$ cat src/rtl/joystick_pkg.sv
// joystick_pkg: shared state encoding, joystick bit map and frame reordering for the serial reader.
package joystick_pkg;
  typedef enum logic [2:0] {IDLE, LOAD, SHIFT_LO, SHIFT_HI, DONE} state_t;
  localparam int JOY_UP    = 0;
  localparam int JOY_DOWN  = 1;
  localparam int JOY_LEFT  = 2;
  localparam int JOY_RIGHT = 3;
  localparam int JOY_FIRE1 = 4;
  localparam int JOY_FIRE2 = 5;
  localparam int SCAN_BITS = 16;
  // Sample k lands in joy1[7-k] for k<8 and joy2[15-k] otherwise; result is {joy2, joy1}.
  function automatic logic [SCAN_BITS-1:0] order_frame(input logic [SCAN_BITS-1:0] s);
    logic [SCAN_BITS-1:0] f;
    f = '0;
    for (int k = 0; k < 8; k++) begin
      f[7-k]  = s[k];
      f[15-k] = s[k+8];
    end
    return f;
  endfunction
endpackage

$ cat src/rtl/joystick_serial_reader.sv
// joystick_serial_reader: scans a 74HC165-style chain into two debounced active-high joystick words.
module joystick_serial_reader
  import joystick_pkg::*;
#(
  parameter int LOAD_TICKS = 2,
  parameter int HALF_TICKS = 2,
  parameter int GAP_TICKS  = 189
) (
  input  logic       clock,
  input  logic       reset,
  input  logic       ce,
  input  logic       joyD,
  output logic       joyCk,
  output logic       joyLd,
  output logic [7:0] joy1,
  output logic [7:0] joy2,
  output logic       strobe
);
  localparam int MAXT = (GAP_TICKS > LOAD_TICKS)
                        ? ((GAP_TICKS > HALF_TICKS) ? GAP_TICKS : HALF_TICKS)
                        : ((LOAD_TICKS > HALF_TICKS) ? LOAD_TICKS : HALF_TICKS);
  localparam int TW = $clog2(MAXT + 1);
  state_t                 r_state;
  logic [TW-1:0]          r_tick;
  logic [3:0]             r_bit;
  logic [SCAN_BITS-1:0]   r_sr;
  logic [SCAN_BITS-1:0]   r_prev;
  logic [7:0]             r_joy1;
  logic [7:0]             r_joy2;
  logic                   r_strobe;
  logic [TW-1:0]          w_lim;
  logic                   w_last;
  logic [SCAN_BITS-1:0]   w_frame;
  always_comb begin
    w_lim   = r_state == IDLE ? TW'(GAP_TICKS - 1)
            : r_state == LOAD ? TW'(LOAD_TICKS - 1)
            : r_state == DONE ? '0
            : TW'(HALF_TICKS - 1);
    w_last  = r_tick == w_lim;
    w_frame = order_frame(r_sr);
  end
  always_ff @(posedge clock) begin
    if (reset) begin
      r_state  <= IDLE;
      r_tick   <= '0;
      r_bit    <= '0;
      r_sr     <= '0;
      r_prev   <= '0;
      r_joy1   <= '0;
      r_joy2   <= '0;
      r_strobe <= 1'b0;
    end else begin
      r_strobe <= 1'b0;
      if (ce) begin
        r_tick <= w_last ? '0 : r_tick + TW'(1);
        case (r_state)
          IDLE: if (w_last) r_state <= LOAD;
          LOAD: begin
            r_bit <= '0;
            if (w_last) r_state <= SHIFT_LO;
          end
          SHIFT_LO: if (w_last) begin
            r_sr[r_bit] <= ~joyD;
            r_state     <= SHIFT_HI;
          end
          SHIFT_HI: if (w_last) begin
            r_state <= (r_bit == 4'(SCAN_BITS - 1)) ? DONE : SHIFT_LO;
            if (r_bit != 4'(SCAN_BITS - 1)) r_bit <= r_bit + 4'd1;
          end
          DONE: begin
            // Publish only when two consecutive scans agree.
            if (w_frame == r_prev) {r_joy2, r_joy1} <= w_frame;
            r_prev   <= w_frame;
            r_strobe <= 1'b1;
            r_state  <= IDLE;
          end
          default: r_state <= IDLE;
        endcase
      end
    end
  end
  assign joyLd  = r_state != LOAD;
  assign joyCk  = r_state == SHIFT_HI;
  assign joy1   = r_joy1;
  assign joy2   = r_joy2;
  assign strobe = r_strobe;
endmodule
$ cat config.mk
export PLATFORM = ihp-sg13g2
export DESIGN_NAME = joystick_serial_reader
export DESIGN_NICKNAME = d
export VERILOG_FILES = /design/src/rtl/joystick_pkg.sv /design/src/rtl/joystick_serial_reader.sv
export SDC_FILE = /design/constraint.sdc
export NUM_CORES = 1
export LEC_CHECK = 0
export ABC_AREA = 0
export CAP_MARGIN = 15
export CORE_AREA = 24 24 158 161
export DETAILED_ROUTE_END_ITERATION = 8
export DIE_AREA = 0 0 182 185
export DONT_BUFFER_PORTS = 1
export GPL_TIMING_DRIVEN = 0
export PLACE_DENSITY_LB_ADDON = 0.08
export SYNTH_ARGS = -nofsm -noshare
export SYNTH_HDL_FRONTEND = slang
export SYNTH_SLANG_ARGS = --single-unit
$ cat constraint.sdc
create_clock -name clock -period 1.4 [get_ports clock]
set_input_delay 0.14 -clock clock [delete_from_list [all_inputs] [get_ports clock]]
set_output_delay 0.14 -clock clock [all_outputs]
set_load 0.01 [all_outputs]
== Yosys cells after proc, flatten, opt, wreduce, memory -nomap -nowiden ==
Cells that the tools add are included.
W data, S select, Z words.
Cells by class
  $add $sub $neg: 2
  $lt $le $gt $ge: 2
  equality and inequality tests: 14
  bitwise operators: 2
  reduce and logical (&&, ||, !) cells: 9
  multiplexer cells: 17
Operator list (number)
  $bwmux W16: 1
  $eq A16 B16 Y1: 1
  $mux W8: 2
  $mux W3: 5
  $pmux W3 S4: 1
  $add A8 B1 Y8 const B: 1
  $eq A8 B8 Y1: 1
  $mux W4: 2
  $pmux W4 S2: 1
  $eq A3 B2 Y1 const B: 2
  $ne A2 B2 Y1 const B: 3
  $reduce_and A3 Y1: 2
  $lt A4 B5 Y1 const B: 1
  $reduce_and A5 Y1: 1
  $add A4 B1 Y4 const B: 1
  $demux W1 S4: 1
  $eq A4 B4 Y1 const B: 1
  $ge A4 B1 Y1 const B: 1
  $mux W1: 4
  $ne A2 B1 Y1 const B: 2
  $ne A4 B4 Y1 const B: 1
  $reduce_and A4 Y1: 1
  $eq A3 B1 Y1 const B: 1
  $eq A3 B3 Y1 const B: 1
  7 further kinds: 8
Storage, ports and cells
  output and inout bits: 19
  register bits: 64
  input bits: 4
  logic and storage cells: 54

== Logic depth before layout (Yosys ltp) ==
Gate-level depths: netlist (run 1).
  depth after elaboration: 7
  depth in mapped cells: 8
  gate-level depth less buffers: 5

== Worst setup path before layout (run 1) ==
No wires, ideal clock.
  kind: register to register
  start: register r_tick[2]
  end: register r_sr[3]
  stages on the path, launching flop included: 8
  data required time: 1.278 ns
  data arrival time: 1.017 ns
  period minus slack after synthesis: 1.139 ns
  library setup time: 0.122 ns
  buffers on the path: 2
  slack: 0.261 ns
  cells stage by stage: dfrbpq_1 nor4_2 and2_1 buf_8 nand3_1 buf_4 nor4_1 mux2_1
On the way
  longest elaborated chain between the ends: 2
Ends and longest elaborated chain
  from (decl): RTL line joystick_serial_reader.sv:24  | logic [TW-1:0] r_tick;
  from (signal assigned): RTL line joystick_serial_reader.sv:55  | r_tick <= w_last ? '0 : r_tick + TW'(1);
  $eq A8 B8 Y1: RTL line joystick_serial_reader.sv:39  | w_last = r_tick == w_lim;
  $reduce_and A3 Y1 (no line)
  to (signal, indexed assignment): RTL line joystick_serial_reader.sv:63  | r_sr[r_bit] <= ~joyD;
  to (decl): RTL line joystick_serial_reader.sv:26  | logic [SCAN_BITS-1:0] r_sr;
Every way passes these cells.
A chain may end at the register's enable or synchronous reset.

== Final worst setup path (run 1) ==
  start: register r_state[1]
  end: register r_sr[1]
On the way
  longest elaborated chain between the ends: 6
Ends and longest elaborated chain
  from (decl): RTL line joystick_serial_reader.sv:23  | state_t r_state;
  from (signal assigned): RTL line joystick_serial_reader.sv:67  | r_state <= (r_bit == 4'(SCAN_BITS - 1)) ? DONE : SHIFT_LO;
  $eq A3 B3 Y1: RTL line joystick_serial_reader.sv:37  | : r_state == DONE ? '0
  $mux W1: RTL line joystick_serial_reader.sv:37
  $mux W1: RTL line joystick_serial_reader.sv:36  | : r_state == LOAD ? TW'(LOAD_TICKS - 1)
  $mux W8: RTL line joystick_serial_reader.sv:35  | w_lim = r_state == IDLE ? TW'(GAP_TICKS - 1)
  $eq A8 B8 Y1: RTL line joystick_serial_reader.sv:39
  $reduce_and A3 Y1 (no line) (*)
Mark *: on every way between the ends. The rest lies on a longest branch, timed or not.

==> results.yml, run 1 <==
power_and_ir_drop:
  peakVddDrop_v: 0.00523
  p_leak_nw: 665
  p_clk_share_pct: 30.6
  p_seq_share_pct: 57.1
  internal_power_mw: 3.63
  p_per_area_nw_per_um2: 602
  netSwitchingPower_mw: 0.854
  switching_share_pct: 19.1
  combPwrFrac_pct: 12.4
detailed_routing:
  antenna_left: 0
  drcViolationCount: 0
  routed_wl_mm: 12.2
  viasPerCell: 5.84
  num_vias: 2803
  drt_pass1_iterations: 4
  wl_per_cell_um: 25.4
  drt_first_iter_violations: 62
placed_design:
  portBuffers: 0
  hpwlAfterDp_mm: 9.13
  place.gp.congestion: 0.482
  post_dp_cell_area_um2: 6760
global_routing:
  grt_overflow: 0
  grtUsageTotal_pct: 5.07
  grt_pass1_wl_mm: 19.0
  grt_max_degree: 17
  antenna_found_initial: 0
  grt_pass1_vias: 2874
timing:
  tightest_slew_ns: 0.283
  timing_hold_violations_final: 0
  setup_viol: 0
  finalSetupTns_ns: 0
  finClkSkew_ns: 0.00394
  drv_fanout: 1
  max_freq_mhz: 754
  rsz0062_at_grt: "true"
  max_slew_margin_pct: 88.7
  period_share_pct: 94.8
  report.final.slew_viol_count: 0
  hold_slack_ns: 0.0188
  period_needed_ns: 1.33
clock_tree:
  cts.sinks: 64
  htreeDepth: 4
  numCtsBuffers: 17
  cts.path.max_buffers: 2
  cts_tree: "built"
  root_buffer: "buf_4"
  clk_pin_slew_ns: 0.03
  clock_latency_ns: 0.33
yosys:
  avgSynthCellArea_um2: 16.8
  synth.distinct_cells: 36
  synth_cells: 367
  yosysMostFrequentCell: "dfrbpq_1"
  yosys_warnings: 1
  yosys.area.top_type_share_pct: 50.9
  synth_area_leader_cell: "dfrbpq_1"
  synth_area_um2: 6160
  synth_common_cells: "64 x dfrbpq_1, 51 x nand2_1, 39 x a21oi_1"
  synth_top_flop_cell: "dfrbpq_1"
  ys_ff_latch: 64
  synthTopCellsByArea: "dfrbpq_1 51%, nand2_1 6.0%, a21oi_1 5.7%"
  synth-seq-area-share_pct: 50.9
final_layout:
  area_growth_pct: 20.9
  antenna_cells: 0
  layout-drive-gt1-share_pct: 13.3
  nets: 486
  n_fill_cell: 1143
  final_area_um2: 7450
run_status:
  violations: "fanout limit"
  status: "finished, violations left"
die:
  num_rows: 35
  die_y_um: 185
  taps: 0
  core_um2: 17700
  die_area_um2: 33700
  die_w_um: 182
  initial_core_util_pct: 34.8
  ios: 23
worst_setup_path:
  crit_type: "reg2reg"
  critPathArrivalTime_ns: 1.53
  path_max_fanout: 8
  worstSetupStartpointType: "register"
  end_kind: "register"
  crit_required_ns: 1.61
  r2r_cells: 8
hold_path:
  hold_class: "in2reg"
  hold_path_depth: 3
run:
  maxCapViolations: 0
[kinds of logic after synthesis]
family          count (synthesis)  synth area share [%]
mux                            13                  3.83
xor+xnor                       24                  5.66
other cells                     1                 0.118
compound gates                 70                  10.7
simple gates                  159                  23.6
flops                          64                  50.9
buf+inv                        36                  5.27
[final timing paths]
check	startpoint	endpoint	slack, ns
min	ce	r_state[0]$_SDFFE_PP0P_	0.02
max reg2reg	r_state[1]$_SDFFE_PP0P_	r_sr[1]$_SDFFE_PP0P_	0.07
min reg2reg	r_prev[14]$_SDFFE_PP0P_	r_prev[14]$_SDFFE_PP0P_	0.31
max	r_state[1]$_SDFFE_PP0P_	r_sr[1]$_SDFFE_PP0P_	0.07
[power groups by stage]
stage / sequential (mW) / combinational, mW / clock (mW)
after floorplan: 2.57 / 0.377 / 0
after global placement: 2.58 / 0.472 / 0
after detailed placement: 2.58 / 0.494 / 0
after CTS: 2.55 / 0.522 / 1.41
after global routing: 2.56 / 0.612 / 1.48
final: 2.56 / 0.555 / 1.37
[layout make-up]
type	count	area, um^2	area share (%)
Clock buffer	17	392	5.26
Timing Repair Buffer	35	363	4.87
Tie cell	64	464	6.24
Sequential cell	64	3150	42.3
Multi-Input combinational cell	266	2750	36.9
Inverter	10	56.2	0.755
Buffer	24	278	3.73
[critical path, stage by stage, from the launching register on]
cell and delay (ns):
dfrbpq_2 0.20, buf_8 0.08, buf_8 0.08, inv_2 0.04, nor4_2 0.19, nand3_1 0.14
buf_4 0.12, nor4_2 0.17, mux2_1 0.20
[sequential cells by signal, summed over array words and instances (netlist names)]
| signal | cells |
|---|---|
| r_prev | 16 |
| r_sr | 16 |
| joy1 | 8 |
| joy2 | 8 |
| r_tick | 8 |
| r_bit | 4 |
| r_state | 3 |
| strobe | 1 |
[metal layers]
metal / track usage (%) / routed length [um] / up-vias
Metal3: 8.40 / 5670 / 40
Metal2: 12.3 / 6290 / 1280
Metal1: - / - / 1483
Metal5: 0 / 0 / -
Metal4: 0 / 234 / 0
[through the flow]
step	cells	power (mW)	setup WS [ns]	utilization (%)
after detailed placement	449	3.07	-0.266	38.1
after CTS	471	4.48	-0.00117	41.1
after global placement	430	3.05	-0.0120	37.3
final	480	4.48	0.0729	42.0
after floorplan	430	2.95	0.261	-
after global routing	480	4.66	-0.0144	42.0
[timing repair]
action,CTS,global route
pin swaps,3,17
setup buffers,3,11
setup endpoints to repair,41,30
resized for setup,12,21
hold endpoints to repair,7,0
hold buffers,2,0
[placed cells by master (no fill, tap or decap), drive strengths merged, types with 2 or more instances in the layout]
master	n
or3	6
nand2	51
a221oi	2
xor2	19
nand3b	2
nor2b	17
and2	4
dfrbpq	64
dlygate4sd3	2
a21oi	40
nor2	16
mux2	13
and3	4
nor3	11
and4	2
nor4	9
o21ai	26
xnor2	5
nand4	10
tiehi	64
nand3	23
or2	2
inv	10
buf	74
No activity file was read; power rests on OpenSTA's default activity.
==> inputs of run 2 (changes only) <==
--- a/config.mk
+++ b/config.mk
@@ -6,11 +6,11 @@
 export NUM_CORES = 1
 export LEC_CHECK = 0
 export ABC_AREA = 0
+export BUFFER_PORTS_ARGS = -buffer_cell sg13g2_buf_2
 export CAP_MARGIN = 15
 export CORE_AREA = 24 24 158 161
 export DETAILED_ROUTE_END_ITERATION = 8
 export DIE_AREA = 0 0 182 185
-export DONT_BUFFER_PORTS = 1
 export GPL_TIMING_DRIVEN = 0
 export PLACE_DENSITY_LB_ADDON = 0.08
 export SYNTH_ARGS = -nofsm -noshare
==> results.yml, run 2 (synthesis gave the netlist of run 1 again) <==
die:
  initial_core_util_pct: 34.8
  ios: 23
  die_y_um: 185
  core_um2: 17700
  taps: 0
  num_rows: 35
  die_area_um2: 33700
  die_w_um: 182
clock_tree:
  cts_tree: "built"
  cts.sinks: 64
  htreeDepth: 4
  root_buffer: "buf_4"
  numCtsBuffers: 17
  clock_latency_ns: 0.33
  clk_pin_slew_ns: 0.03
  cts.path.max_buffers: 2
detailed_routing:
  wl_metal3_mm: 5.71
  routed_wl_mm: 12.1
  wl_per_cell_um: 24.2
  wl_metal4_um: 327
  drt_first_iter_violations: 66
  num_vias: 2839
  antenna_left: 0
  drt_pass1_iterations: 4
  drcViolationCount: 0
  viasPerCell: 5.68
  wirelength_metal2_mm: 6.06
timing:
  drv_fanout: 1
  timing_hold_violations_final: 0
  report.final.slew_viol_count: 0
  max_slew_margin_pct: 88.0
  setup_ws_ns: 0.0846
  max_freq_mhz: 760
  finClkSkew_ns: 0.00439
  tightest_slew_ns: 0.301
  setup_viol: 0
  period_share_pct: 94.0
  period_needed_ns: 1.32
worst_setup_path:
  worstPathCellList: "buf_8, buf_16, inv_8, nor4_2, and3_1, buf_8, nand4_1, mux2_1"
  path_max_fanout: 7
  path_common_cell: "buf_8"
  end_kind: "register"
  worstSetupStartpointType: "register"
  slowest_stage: "dfrbpq_2"
  critPathArrivalTime_ns: 1.53
  cpPeakStageDelay_ns: 0.20
  crit_required_ns: 1.62
  crit_type: "reg2reg"
hold_path:
  hold_class: "in2reg"
placed_design:
  hpwlAfterDp_mm: 9.15
  post_dp_cell_area_um2: 6950
  pre_cts_ws_ns: -0.239
  place.gp.congestion: 0.483
  place_inst: 471
  portBuffers: 22
final_layout:
  final_area_um2: 7670
  largestRegisters: "r_prev x16, r_sr x16"
  layout-drive-gt1-share_pct: 16.8
  nets: 506
  area_growth_pct: 24.6
  n_fill_cell: 1105
  final_cell_mix: "64 x tiehi, 56 x dfrbpq_1, 51 x nand2_1, 39 x a21oi_1, 34 x buf_1"
  layout_commonest_cell: "tiehi"
  antenna_cells: 0
  instances_no_fill: 500
power_and_ir_drop:
  p_per_area_nw_per_um2: 597
  p_seq_share_pct: 55.8
  switching_share_pct: 19.6
  p_leak_nw: 659
  netSwitchingPower_mw: 0.900
  combPwrFrac_pct: 13.9
  internal_power_mw: 3.68
  p_clk_share_pct: 30.2
  peakVddDrop_v: 0.00426
global_routing:
  grt_pass1_wl_mm: 19.2
  grtUsageTotal_pct: 5.11
  antenna_found_initial: 0
  grt_pass1_vias: 3022
  busiest_layer: "Metal2"
  grt_max_degree: 17
  use_metal2_pct: 12.2
  metal4_usage_pct: 0
  grtUsagemetal3_pct: 8.62
  grt_overflow: 0
run_status:
  status: "finished, violations left"
  violations: "fanout limit"
run:
  maxCapViolations: 0
==> run 2: final timing paths <==
check,startpoint,end,slack [ns],cells past startpoint
max,r_state[1]$_SDFFE_PP0P_,r_sr[6]$_SDFFE_PP0P_,0.08,8
min,joyD,r_sr[15]$_SDFFE_PP0P_,0.06,3
max reg2reg,r_state[1]$_SDFFE_PP0P_,r_sr[6]$_SDFFE_PP0P_,0.08,8
min reg2reg,joy1[3]$_SDFFE_PP0P_,joy1[3]$_SDFFE_PP0P_,0.30,2
==> run 2: timing repair <==
item	in CTS	in global routing
pin swaps	3	12
setup endpoints to repair	34	33
hold buffers	0	0
gates resized for setup	17	23
setup buffers	1	12
==> run 2: per-stage QoR <==
step	util [%]	power (mW)	hold slack (ns)	setup TNS, ns
after floorplan	-	2.95	0.286	0
after global placement	38.5	3.06	0.293	-0.0186
after detailed placement	39.3	3.09	0.296	-3.71
after CTS	42.1	4.52	0.0523	0
after global routing	43.3	4.76	0.0438	-0.00437
final	43.3	4.58	0.0603	0
==> run 2: critical path: cells and delay by family, from the launching register on <==
kind / cells / cell delay (ns)
mux: 1 / 0.18
simple gates: 3 / 0.56
buf+inv: 4 / 0.25
flops: 1 / 0.20
==> run 2: routing by layer <==
layer / vias to the layer above / share of wire, %
Metal1: 1522 / -
Metal2: 1263 / 50
Metal3: 52 / 47
Metal4: 2 / 2.7
Metal5: - / 0.033
==> run 2: area by class of cell <==
type                       instances  area, um^2  share of cell area, %
buffer                            25         301                   3.93
clock buffer                      17         392                   5.11
inverter                          10        67.1                  0.875
multi-input combinational        266        2760                   35.9
sequential                        64        3150                   41.0
tie                               64         464                   6.05
timing repair buffer              54         543                   7.07
==> run 2: power groups by stage <==
stage | registers, mW | logic (mW) | clock network (mW)
final | 2.56 | 0.638 | 1.39
after global routing | 2.56 | 0.699 | 1.50
after CTS | 2.56 | 0.545 | 1.42
after detailed placement | 2.58 | 0.507 | 0
after global placement | 2.58 | 0.484 | 0
after floorplan | 2.57 | 0.377 | 0
==> inputs of run 3 (changes only) <==
==> constraint.sdc (replaced) <==
create_clock -name clock -period 1.4 [get_ports clock]
set_input_delay 0.28 -clock clock [delete_from_list [all_inputs] [get_ports clock]]
set_output_delay 0.28 -clock clock [all_outputs]
set_load 0.01 [all_outputs]
==> results.yml, run 3 (synthesis gave the netlist of run 1 again) <==
clock_tree:
  numCtsBuffers: 17
  cts.path.max_buffers: 2
  htreeDepth: 4
  clk_pin_slew_ns: 0.03
  root_buffer: "buf_4"
  cts.sinks: 64
  clock_latency_ns: 0.34
  cts_tree: "built"
die:
  die_area_um2: 33700
  core_um2: 17700
  ios: 23
  taps: 0
  die_y_um: 185
  die_w_um: 182
  num_rows: 35
  initial_core_util_pct: 34.8
final_layout:
  area_growth_pct: 24.2
  layout-drive-gt1-share_pct: 16.6
  antenna_cells: 0
  largestRegisters: "r_prev x16, r_sr x16"
  final_cell_mix: "64 x tiehi, 58 x dfrbpq_1, 51 x nand2_1, 39 x buf_1, 39 x a21oi_1"
  layout_commonest_cell: "tiehi"
  nets: 512
  final_util_pct: 43.2
placed_design:
  hpwlAfterDp_mm: 9.15
  portBuffers: 22
  place.gp.congestion: 0.483
global_routing:
  grtUsageTotal_pct: 5.12
  grt_overflow: 0
  grt_pass1_vias: 3024
  grt_pass1_wl_mm: 19.2
  grt_max_degree: 17
  antenna_found_initial: 0
timing:
  report.final.slew_viol_count: 0
  max_freq_mhz: 749
  drv_fanout: 1
  finalSetupTns_ns: 0
  rsz0062_at_grt: "true"
  finClkSkew_ns: 0.00476
  setup_viol: 0
  period_needed_ns: 1.34
  tightest_slew_ns: 0.248
  period_share_pct: 95.4
  timing_hold_violations_final: 0
  max_slew_margin_pct: 90.1
detailed_routing:
  drt_first_iter_violations: 79
  wl_per_cell_um: 24.0
  drcViolationCount: 0
  drt_pass1_iterations: 4
  antenna_left: 0
  viasPerCell: 5.63
  num_vias: 2851
  routed_wl_mm: 12.2
run_status:
  violations: "fanout limit"
  status: "finished, violations left"
worst_setup_path:
  crit_required_ns: 1.62
  end_kind: "register"
  worstSetupStartpointType: "register"
  crit_type: "reg2reg"
  path_max_fanout: 8
  critPathArrivalTime_ns: 1.56
power_and_ir_drop:
  p_leak_nw: 657
  peakVddDrop_v: 0.00539
  p_per_area_nw_per_um2: 592
hold_path:
  hold_class: "in2reg"
run:
  maxCapViolations: 0
run 3: cell count changes in the layout (fill, tap and decap cells not counted), moves of 2 or more:
cell / previous run / this run
dfrbpq_2: 8 / 6
buf_2: 26 / 28
dfrbpq_1: 56 / 58
buf_1: 34 / 39
run 3: per-stage QoR:
stage | worst slack (ns) | instance area, um^2 | hold slack [ns] | cells | power [mW]
floorplan | 0.261 | 6620 | 0.286 | 430 | 2.95
global placement | -0.0333 | 6820 | 0.293 | 452 | 3.06
detailed placement | -0.321 | 6950 | 0.296 | 471 | 3.09
CTS | 0.000163 | 7430 | 0.192 | 490 | 4.51
global route | -0.00869 | 7650 | 0.184 | 506 | 4.70
finish | 0.0643 | 7650 | 0.200 | 506 | 4.53
run 3: final cells by class:
type	instances	area [um^2]
Inverter	10	56.2
Multi-Input combinational cell	266	2750
Buffer	24	278
Timing Repair Buffer	61	566
Fill cell	1119	10100
Tie cell	64	464
Sequential cell	64	3150
Clock buffer	17	392
run 3: critical path: stages (launching register included):
cell and delay (ns):
dfrbpq_1 0.23, nor4_2 0.18, and2_1 0.14, buf_8 0.09, nand3_1 0.08, buf_4 0.12
nor4_1 0.18, mux2_1 0.20
run 3: worst paths after layout:
path                            slack [ns]                     to  depth (start not counted)                    from
worst max register to register        0.06   r_sr[2]$_SDFFE_PP0P_                          7  r_tick[2]$_SDFFE_PP0P_
worst min register to register        0.30   joy1[3]$_SDFFE_PP0P_                          2    joy1[3]$_SDFFE_PP0P_
worst min-delay path                  0.20  r_sr[15]$_SDFFE_PP0P_                          3                    joyD
worst max-delay path                  0.06   r_sr[2]$_SDFFE_PP0P_                          7  r_tick[2]$_SDFFE_PP0P_
run 3: what timing repair did:
| action | in CTS | in global routing |
|---|---|---|
| setup endpoints to repair | 35 | 43 |
| pin swaps | 3 | 18 |
| gates resized for setup | 13 | 21 |
| hold buffers | 0 | 0 |
| cloned | 0 | 0 |
| setup buffers | 2 | 18 |
run 3: report_power, final:
part | internal [mW] | switching [mW]
registers | 2.53 | 0.0234
clock network | 0.860 | 0.528
logic | 0.251 | 0.333
run 3: metal layers:
layer   global-route usage [%]  up-vias  routed length [um]
Metal5                       0        -                   0
Metal4                       0        0                 121
Metal3                    8.62       29                5760
Metal2                    12.3     1285                6290
Metal1                       -     1537                   -
